### config.mk
export PLATFORM = ihp-sg13g2
export DESIGN_NAME = minmax_tracker
export DESIGN_NICKNAME = d
export VERILOG_FILES = /design/src/rtl/cmp_pkg.sv /design/src/rtl/minmax_tracker.sv
export SDC_FILE = /design/constraint.sdc
export NUM_CORES = 1
export LEC_CHECK = 0
export BUFFER_PORTS_ARGS = -buffer_cell sg13g2_buf_4
export CORE_MARGIN = 25
export CORE_UTILIZATION = 60
export DETAILED_ROUTE_END_ITERATION = 7
export PLACE_DENSITY = 0.82
export SLEW_MARGIN = 25
export SYNTH_ARGS = -nofsm -noshare
export SYNTH_HDL_FRONTEND = slang
export SYNTH_SLANG_ARGS = --single-unit
export TNS_END_PERCENT = 10
### constraint.sdc
create_clock -name clk -period 3.65 [get_ports clk]
set_clock_uncertainty 0.1 [all_clocks]
set_input_delay 0.365 -clock clk [delete_from_list [all_inputs] [get_ports clk]]
set_output_delay 0.365 -clock clk [all_outputs]
set_load 0.1 [all_outputs]
### src/rtl/cmp_pkg.sv
// cmp_pkg: shared data width, tracker state type and saturating increment.
package cmp_pkg;
  localparam int DATA_W = 8;
  typedef enum logic [2:0] {IDLE, ACCEPT, CMP_MAX, CMP_MIN, DONE} mm_state_t;
  function automatic logic [31:0] sat_inc(input logic [31:0] v, input int w);
    return (v == ((32'd1 << w) - 32'd1)) ? v : v + 32'd1;
  endfunction
endpackage

### src/rtl/minmax_tracker.sv
// minmax_tracker: per-frame max/min/count/max-tie statistics using an external comparator.
module minmax_tracker
  import cmp_pkg::*;
#(
  parameter int CNT_W = 8
) (
  input  logic              clk,
  input  logic              rst,
  input  logic              in_valid,
  input  logic [DATA_W-1:0] in_data,
  input  logic              in_last,
  output logic              in_ready,
  output logic [DATA_W-1:0] cmp_a,
  output logic [DATA_W-1:0] cmp_b,
  input  logic              cmp_gt,
  input  logic              cmp_eq,
  input  logic              cmp_lt,
  output logic              out_valid,
  input  logic              out_ready,
  output logic [DATA_W-1:0] out_max,
  output logic [DATA_W-1:0] out_min,
  output logic [CNT_W-1:0]  out_count,
  output logic [CNT_W-1:0]  out_max_ties
);
  mm_state_t state, next;
  logic [DATA_W-1:0] max_r, min_r, samp, new_min;
  logic [CNT_W-1:0] count, ties;
  logic last, xfer;
  assign in_ready = !rst && (state == IDLE || state == ACCEPT);
  assign xfer = in_valid && in_ready;
  assign out_valid = state == DONE;
  assign new_min = cmp_lt ? samp : min_r;
  always_ff @(posedge clk)
    if (rst) state <= IDLE;
    else state <= next;
  always_comb begin
    next = state;
    case (state)
      IDLE:    next = xfer ? (in_last ? DONE : ACCEPT) : IDLE;
      ACCEPT:  next = xfer ? CMP_MAX : ACCEPT;
      CMP_MAX: next = CMP_MIN;
      CMP_MIN: next = last ? DONE : ACCEPT;
      DONE:    next = out_ready ? IDLE : DONE;
      default: next = IDLE;
    endcase
  end
  always_ff @(posedge clk) begin
    if (rst) begin
      max_r <= '0;
      min_r <= '0;
      samp <= '0;
      count <= '0;
      ties <= '0;
      last <= 1'b0;
      cmp_a <= '0;
      cmp_b <= '0;
      out_max <= '0;
      out_min <= '0;
      out_count <= '0;
      out_max_ties <= '0;
    end else begin
      case (state)
        IDLE: if (xfer) begin
          max_r <= in_data;
          min_r <= in_data;
          samp <= in_data;
          count <= CNT_W'(1);
          ties <= CNT_W'(1);
          last <= in_last;
          if (in_last) begin
            out_max <= in_data;
            out_min <= in_data;
            out_count <= CNT_W'(1);
            out_max_ties <= CNT_W'(1);
          end
        end
        ACCEPT: if (xfer) begin
          samp <= in_data;
          count <= CNT_W'(sat_inc(32'(count), CNT_W));
          last <= in_last;
          cmp_a <= in_data;
          cmp_b <= max_r;
        end
        CMP_MAX: begin
          if (cmp_gt) begin
            max_r <= samp;
            ties <= CNT_W'(1);
          end else if (cmp_eq) ties <= CNT_W'(sat_inc(32'(ties), CNT_W));
          cmp_b <= min_r;
        end
        CMP_MIN: begin
          min_r <= new_min;
          // max_r already reflects this sample's CMP_MAX outcome
          if (last) begin
            out_max <= max_r;
            out_min <= new_min;
            out_count <= count;
            out_max_ties <= ties;
          end
        end
        default: ;
      endcase
    end
  end
endmodule

# Word level (Yosys, flattened, before mapping)
# Index checks and enable logic that the tools add are counted.
[word_totals]
ff_bits = 92
input_bits = 16
out_inout_bits = 50
word_cells = 80
[classes]
addsub = 2
eq_ne = 14
n_mux = 33
n_reduce_logical = 18
[ops]
columns = ["op", "count"]
rows = [
  ["two-way mux 8 bit", 18],
  ["case mux 8 bit (2 select lines)", 9],
  ["adder 8 x 1 -> 8 bit (second input constant)", 2],
  ["== test 8 bit (second input constant)", 2],
  ["case mux 3 bit (5 select lines)", 1],
  ["two-way mux 3 bit", 4],
  ["inequality test 2 bit (second input constant)", 6],
  ["AND reduction 4 bit", 3],
  ["AND reduction 2 bit", 4],
  ["nonzero test 2 bit", 4],
  ["== test 3 x 2 -> 1 bit (second input constant)", 2],
  ["inequality test 3 bit (second input constant)", 2],
  ["== test 3 x 1 -> 1 bit (second input constant)", 1],
  ["== test 3 bit (second input constant)", 1],
  ["zero test 3 bit", 1],
  ["AND reduction 3 bit", 1],
  ["logical AND 1 bit", 2],
  ["two-way mux 2 bit", 1],
  ["OR reduction 2 bit", 1],
  ["zero test 1 bit", 1],
  ["logical OR 1 bit", 1],
]

# Logic depth before layout (Yosys ltp)
# Gate-level depths: netlist of the first run.
[depth]
word_depth = 6
depth_mapped = 9
ltp_nobuf = 5

# Least setup slack after synthesis of the first run
# Ideal clock, no wire load.
[synth_path]
kind = "register to register"
from = "reg state[1]"
to = "reg state[2]"
setup_time_ns = 0.127
arrival_ns = 1.563
slack_ns = 1.860
stages_incl_launch_ff = 5
synth_period_minus_slack_ns = 1.790
cell_sequence = "dfrbpq_1 buf_1 nor3_1 nand2b_1 a21oi_1"
[synth_between]
word_cells_on_any_way = 10
classes_between = "4 x eq/ne; 2 x mux; 4 x reduce/logical"
[synth_lines]
columns = ["element", "line_no", "source"]
rows = [
  ["start: declaration", "minmax_tracker.sv:25", "mm_state_t state, next;"],
  ["start signal: assignment", "minmax_tracker.sv:35", "else state <= next;"],
  ["== test 3 bit", "--", ""],
  ["via out_valid", "minmax_tracker.sv:18", "output logic out_valid,"],
  ["case mux 3 bit (5 select lines)", "minmax_tracker.sv:38", "case (state)"],
]
# The timed path passes the listed nets, and every way through them passes these cells.
# A chain may end at the register's enable or synchronous reset.

# Final worst setup path of the first run
[layout_path]
from = "reg state[1]"
to = "reg out_max[6]"
[layout_between]
elab_chain_cells = 6
word_cells_on_any_way = 12
classes_between = "5 x eq/ne; 1 x mux; 6 x reduce/logical"
[layout_rtl]
columns = ["element", "line_no", "source"]
rows = [
  ["== test 3 x 1 -> 1 bit or zero test 3 bit (tied branches)", "minmax_tracker.sv:29, minmax_tracker.sv:62", ""],
  ["logical OR 1 bit", "minmax_tracker.sv:29", "assign in_ready = !rst && (state == IDLE || state == ACCEPT);"],
  ["logical AND 1 bit", "minmax_tracker.sv:29", ""],
  ["logical AND 1 bit", "minmax_tracker.sv:30", "assign xfer = in_valid && in_ready;"],
  ["inequality test 2 bit (no source line)", "--", ""],
  ["AND reduction 4 bit (no source line)", "--", ""],
  ["end signal: assignment", "minmax_tracker.sv:71", "out_max <= in_data;"],
  ["end signal: assignment", "minmax_tracker.sv:95", "out_max <= max_r;"],
  ["end: declaration", "minmax_tracker.sv:20", "output logic [DATA_W-1:0] out_max,"],
]
# Several ways; a longest one is shown, not always the timed one.

==> results.py, run 1 <==
metrics = {
    "run_status": {
        "status": "complete, but fails checks",
        "violations": "fanout limit",
    },
    "sta": {
        "worstMarginPinSlew_ns": 0.459,
        "min_period_ns": 1.78,
        "relSlewSlack_pct": 81.7,
        "fmax_mhz": 560,
        "rsz0062_at_grt": "false",
        "hold_viol": 0,
        "drv_fanout": 1,
        "post-route-period-util_pct": 48.9,
        "setup_ws_ns": 1.87,
        "setup_tns_ns": 0,
        "drv_slew": 0,
        "setup_violations": 0,
    },
    "detailed_routing": {
        "viasPerCell": 5.71,
        "wirelength_microns": 16500,
        "drcViolationCount": 0,
        "antenna_left": 0,
        "drt_iter0_markers": 262,
        "routedWlPerCell_microns": 23.2,
        "drt_pass1_iterations": 4,
        "dr_total_vias": 4060,
    },
    "power": {
        "p_leak_nw": 280,
        "p_seq_share_pct": 63.6,
        "vdd_drop_max_mv": 2.75,
        "power_density_nw_per_um2": 219,
        "internal_power_mw": 1.83,
        "swShare_pct": 19.4,
        "p_sw_mw": 0.440,
        "p_clk_share_pct": 25.4,
        "comb_power_share_pct": 11.0,
    },
    "clock_tree": {
        "ctsHoldBuffers": 0,
        "clock_path_buffers": 2,
        "cts_tree": "done",
        "cts_max_level": 4,
        "postCtsSetupBuffers": 0,
        "insertion_delay_ns": 0.34,
        "clock-sinks": 92,
        "cts_resized": 0,
        "cts_buffers": 17,
        "root_buffer": "buf_4",
        "cts.clk_slew.worst_paths_ns": 0.03,
    },
    "floorplanning": {
        "tap_cells": 0,
        "start_util_pct": 61.1,
        "die_area_sq_um": 28500,
        "num_rows": 31,
        "io_pins": 66,
        "die_width_microns": 169,
        "core_sq_um": 13800,
        "die_y_microns": 169,
    },
    "critical_path": {
        "critPathTopFamily": "simple AND/OR/NAND/NOR gates",
        "crit_buf_inv": 4,
        "critPathLaunchType": "register",
        "r2r_slack_ns": 1.87,
        "crit_slowest_cell": "nand3b_1",
        "critPathCaptureType": "register",
        "crit_path_max_fanout": 8,
        "criticalPathCategory": "reg2reg",
        "reg2reg_depth": 9,
        "cp-endpoint": "out_max[6]",
        "required_ns": 3.76,
        "cp_cell_sequence": "buf_1, nand3b_1, nor2_2, a21oi_1, buf_1, buf_1, buf_1, nor2_1, nor3_1",
        "startpoint": "state[1]",
        "r2r-start": "state[1]",
        "path_common_cell": "buf_1",
        "critPathMaxStageDelay_ns": 0.28,
        "crit_cells": 9,
        "arrival_ns": 1.89,
        "r2r_end": "out_max[6]",
    },
    "yosys": {
        "yosysTopAreaCell": "dfrbpq_1",
        "synth_flop_cell": "dfrbpq_1",
        "yosys_register_bits": 92,
        "synthTopCellsByArea": "dfrbpq_1 (53%), nand2_1 (7.3%), nor2_1 (5.8%)",
        "syn_area_sq_um": 8460,
        "synth_common_cells": "dfrbpq_1 (92), nand2_1 (85), nor2_1 (68), a21oi_1 (47), o21ai_1 (45)",
        "synth.top_cell.area_share_pct": 53.3,
        "syn_inst": 534,
        "postSynthAreaPerCell_sq_um": 15.8,
        "synth_most_common_cell": "dfrbpq_1",
        "ys_seq_area_share_pct": 53.3,
        "yosysWarnings": 1,
        "synth.distinct_cells": 31,
    },
    "layout": {
        "multi_input_area_sq_um": 3430,
        "design_area_sq_um": 10400,
        "n_antenna_cell": 0,
        "area_delta_synth_final_pct": 22.5,
        "nFillCells": 603,
        "drive_above_1_share_pct": 12.4,
        "finalNonFillerCells": 711,
        "fin_nets": 725,
        "ff_latch_area_sq_um": 4510,
    },
    "min_path": {
        "hp-class": "in2reg",
    },
    "place": {
        "post-place-ws_ns": 1.87,
        "numPlacedInstances": 690,
        "place_area_sq_um": 9950,
        "portBuffers": 65,
        "dp_hpwl_microns": 13200,
        "gp_congestion": 0.507,
    },
    "global_routing": {
        "grt.total_usage_pct": 8.13,
        "grt_pass1_vias": 4053,
        "grt_max_degree": 17,
        "gr-total-overflow": 0,
        "antenna_found_initial": 0,
        "grt_pass1_wl_microns": 26600,
    },
    "run": {
        "drv_cap": 0,
    },
}
==> cells by family after synthesis <==
family,after synthesis,share of synthesized area (%)
AO/OA/AOI/OAI,125,14.9
XOR/XNOR,2,0.343
buffers and inverters,61,6.07
flip-flops,92,53.3
multiplexers,8,1.72
other,1,0.0858
AND/OR/NAND/NOR,245,23.6
==> flip-flops by register name (all words and copies together), names as in the netlist <==
signal	cells
state	3
ties	8
out_min	8
min_r	8
max_r	8
cmp_a	8
out_max	8
cmp_b	8
count	8
out_max_ties	8
samp	8
last	1
out_count	8
==> layer usage <==
layer   wire, microns  up-vias  global-route usage [%]
Metal1              -     2125                       -
Metal2           9310     1772                    23.1
Metal4            955        4                  0.0632
Metal3           6170      159                    10.8
Metal5             46        -                       0
==> final cells by class <==
type | count | area share [%]
tie cells | 92 | 6.44
flip-flops and latches | 92 | 43.5
clock buffers | 17 | 3.78
clock inverters | 4 | 0.210
inverters | 25 | 1.33
repair buffers | 101 | 11.6
multi-input cells | 380 | 33.1
==> placed cells by master, fill, tap and decap left out, drive strengths merged <==
cell,count
a21oi,47
nor2b,15
nor3,30
a22oi,8
a21o,14
nand3b,3
or2,6
nand3,3
inv,29
tiehi,92
and3,3
mux2,8
nand4,4
a221oi,11
dfrbpq,92
buf,118
xnor2,1
o21ai,45
nand2,85
xor2,1
nor2,70
nor4,2
nand2b,5
and2,19
==> how the worst min path moves through the flow <==
stage / depth (start not counted) / to / slack, ns / from
6_report: 3 / samp[3] / 0.11 / in_data[3]
5_1_grt: 3 / samp[3] / 0.08 / in_data[3]
4_1_cts: 3 / samp[5] / 0.09 / in_data[5]
3_5_place_dp: 2 / out_min[6] / 0.20 / out_min[6]
3_3_place_gp: 2 / ties[7] / 0.18 / ties[7]
2_1_floorplan: 2 / ties[7] / 0.17 / ties[7]
==> stage by stage <==
stage	util, %	hold slack (ns)	power [mW]
2_1_floorplan	-	0.171	1.64
3_3_place_gp	71.9	0.184	1.70
3_5_place_dp	71.9	0.195	1.70
4_1_cts	74.9	0.0912	2.28
5_1_grt	74.9	0.0762	2.35
6_report	74.9	0.108	2.27
==> power by group through the flow <==
stage,registers (mW),clock network [mW],logic [mW]
after floorplan,1.51,0,0.123
after global placement,1.46,0,0.242
after detailed placement,1.46,0,0.247
after CTS,1.44,0.592,0.249
after global routing,1.45,0.632,0.272
final,1.44,0.577,0.250
==> worst reg2reg max path, stage delays in order, from the launching register on <==
cell and delay, ns:
dfrbpq_1 0.22, buf_1 0.15, nand3b_1 0.28, nor2_2 0.18, a21oi_1 0.12, buf_1 0.15, buf_1 0.12, buf_1 0.16
nor2_1 0.11, nor3_1 0.07
No activity file was read; power rests on OpenSTA's default activity.
==> run 2: changes to the inputs <==
--- a/config.mk
+++ b/config.mk
@@ -5,11 +5,12 @@
 export SDC_FILE = /design/constraint.sdc
 export NUM_CORES = 1
 export LEC_CHECK = 0
+export ABC_AREA = 1
 export BUFFER_PORTS_ARGS = -buffer_cell sg13g2_buf_4
 export CORE_MARGIN = 25
-export CORE_UTILIZATION = 60
+export CORE_UTILIZATION = 51
 export DETAILED_ROUTE_END_ITERATION = 7
-export PLACE_DENSITY = 0.82
+export PLACE_DENSITY = 0.74
 export SLEW_MARGIN = 25
 export SYNTH_ARGS = -nofsm -noshare
 export SYNTH_HDL_FRONTEND = slang
==> constraint.sdc (replaced) <==
create_clock -name clk -period 1.45 [get_ports clk]
set_clock_uncertainty 0.1 [all_clocks]
set_input_delay 0.145 -clock clk [delete_from_list [all_inputs] [get_ports clk]]
set_output_delay 0.145 -clock clk [all_outputs]
set_load 0.1 [all_outputs]
==> run 2 against run 1 <==
Against the previous run: the run still ends with fanout limit unresolved; worst hold slack got worse by 0.081 ns; register-to-register slack got worse by 1.8 ns; sequential share of layout area decreased by 0.74 points; combinational power increased by 140%; first-iteration DRC count decreased by 22%; via count decreased by 2.0%; maximum frequency increased by 31%; utilization decreased by 4.7 points; critical path depth increased by 1; clock power increased to 2.7 times the previous value.
==> results.py, run 2 <==
metrics = {
    "yosys": {
        "synthMuxAreaShare_pct": 0,
        "yosysWarnings": 1,
        "synth_common_cells": "dfrbpq_1 (92), a21oi_1 (86), o21ai_1 (70), nor2_1 (60), inv_1 (50)",
        "yosys.area_share.simple_pct": 15.3,
        "syn_inst": 503,
        "synth_comb_area_leader": "compound AO/OA/AOI/OAI gates",
        "yosys_register_bits": 92,
        "synth_xor_area_share_pct": 0,
        "yosysTopAreaCell": "dfrbpq_1",
        "postSynthAreaPerCell_sq_um": 15.8,
        "synthTopCellsByArea": "dfrbpq_1 (57%), a21oi_1 (9.8%), o21ai_1 (8.0%)",
        "synth.top_cell.area_share_pct": 56.7,
        "ys_seq_area_share_pct": 56.7,
        "synth_most_common_cell": "dfrbpq_1",
        "synth-compound-area-share_pct": 21.4,
        "syn_area_sq_um": 7950,
        "synth_flop_cell": "dfrbpq_1",
        "synth.distinct_cells": 24,
    },
    "detailed_routing": {
        "viasPerCell": 5.40,
        "antenna_left": 0,
        "drt_pass1_iterations": 4,
        "routedWlPerCell_microns": 21.8,
        "dr_total_vias": 3978,
        "drt_iter0_markers": 204,
        "drcViolationCount": 0,
        "wirelength_microns": 16000,
    },
    "place": {
        "numPlacedInstances": 689,
        "gp_congestion": 0.510,
        "portBuffers": 65,
        "post-place-ws_ns": 0.0779,
        "dp_hpwl_microns": 12700,
    },
    "layout": {
        "ff_latch_area_sq_um": 4510,
        "nFillCells": 721,
        "final_common_cell": "tiehi",
        "multi_input_area_sq_um": 2940,
        "final_core_util_pct": 70.2,
        "drive_above_1_share_pct": 16.8,
        "final_cell_mix": "tiehi (92), dfrbpq_1 (90), a21oi_1 (86)",
        "fin_nets": 740,
        "area_delta_synth_final_pct": 32.7,
        "n_antenna_cell": 0,
        "finalNonFillerCells": 737,
    },
    "clock_tree": {
        "cts.clk_slew.worst_paths_ns": 0.04,
        "cts_max_level": 4,
        "cts_buffers": 17,
        "clock-sinks": 92,
        "cts_tree": "done",
        "clock_path_buffers": 2,
        "insertion_delay_ns": 0.34,
        "root_buffer": "buf_4",
    },
    "floorplanning": {
        "io_pins": 66,
        "start_util_pct": 52.9,
        "num_rows": 32,
        "die_width_microns": 175,
        "die_area_sq_um": 30600,
        "tap_cells": 0,
        "core_sq_um": 15000,
        "die_y_microns": 175,
    },
    "sta": {
        "setup_ws_ns": 0.0891,
        "fmax_mhz": 735,
        "post-route-period-util_pct": 93.9,
        "relSlewSlack_pct": 91.4,
        "drv_slew": 0,
        "hold_viol": 0,
        "setup_violations": 0,
        "worstMarginPinSlew_ns": 0.216,
        "drv_fanout": 1,
        "min_period_ns": 1.36,
        "rsz0062_at_grt": "true",
    },
    "min_path": {
        "worstHoldStart": "cmp_gt",
        "hp-class": "in2reg",
        "min_to": "ties[2]",
        "worstHoldPathCells": 6,
    },
    "critical_path": {
        "critPathLaunchType": "register",
        "arrival_ns": 1.47,
        "criticalPathCategory": "reg2reg",
        "r2r-start": "state[2]",
        "r2r_end": "ties[4]",
        "required_ns": 1.56,
        "r2r_slack_ns": 0.09,
        "reg2reg_depth": 10,
        "crit_path_max_fanout": 5,
        "critPathCaptureType": "register",
    },
    "run_status": {
        "status": "complete, but fails checks",
        "violations": "fanout limit",
    },
    "power": {
        "total_power_mw": 5.81,
        "power_density_nw_per_um2": 551,
        "p_leak_nw": 345,
        "vdd_drop_max_mv": 12.8,
    },
    "global_routing": {
        "grt_pass1_vias": 4067,
        "grt_max_degree": 17,
        "grt.total_usage_pct": 7.21,
        "gr-total-overflow": 0,
        "grt_pass1_wl_microns": 25700,
        "antenna_found_initial": 0,
    },
    "run": {
        "drv_cap": 0,
    },
}
run 2: kinds of logic after synthesis:
| group | count (synthesis) |
|---|---|
| compound gates | 180 |
| simple gates | 149 |
| flops | 92 |
| other cells | 1 |
| buf+inv | 81 |
run 2: worst max-delay path: stages, from the launching register on:
cell      delay [ns]
dfrbpq_2        0.22
nor2_2          0.10
inv_1           0.06
nor2_2          0.11
inv_4           0.06
nor2_2          0.10
inv_2           0.08
nand2_2         0.07
buf_1           0.13
nand3_1         0.11
a21oi_1         0.10
run 2: per-layer routing:
metal	up-vias	GRT usage, %	routed length (microns)
Metal5	-	0	0
Metal4	0	0.145	488
Metal3	84	12.1	7360
Metal2	1760	17.1	8190
Metal1	2134	-	-
run 2: power by group:
group          switching (mW)  internal [mW]
combinational           0.416          0.182
sequential             0.0540           3.58
clock                   0.654          0.926
run 2: layout make-up:
type / instances / area share, %
tie: 92 / 6.33
clock buffer: 28 / 4.47
timing repair buffer: 136 / 15.2
inverter: 56 / 3.15
clock inverter: 4 / 0.206
sequential: 92 / 42.8
multi-input combinational: 329 / 27.9
run 2: how the worst max path moves through the flow:
stage | from | endpoint | cells after the start
after floorplan | state[2] | out_max[5] | 10
after global placement | state[1] | out_max[5] | 7
after detailed placement | state[1] | ties[2] | 11
after CTS | state[1] | ties[2] | 11
after global routing | state[2] | max_r[2] | 11
final | state[2] | ties[4] | 10
run 2: repair_timing:
action                                  in CTS  in global routing
setup buffers                                0                  6
gates resized for setup                      0                  7
endpoints found under the setup margin       0                 27
hold buffers                                10                  0
hold endpoints to repair                    18                  0
run 2: stage by stage:
| stage | TNS (ns) | cell area, sq um | hold slack [ns] |
|---|---|---|---|
| 6_report | 0 | 10600 | 0.0266 |
| 5_1_grt | -0.0355 | 10600 | 0.0394 |
| 4_1_cts | 0 | 10500 | 0.000297 |
| 3_5_place_dp | 0 | 9840 | 0.181 |
| 3_3_place_gp | 0 | 9840 | 0.182 |
| 2_1_floorplan | -14.05 | 8680 | 0.180 |
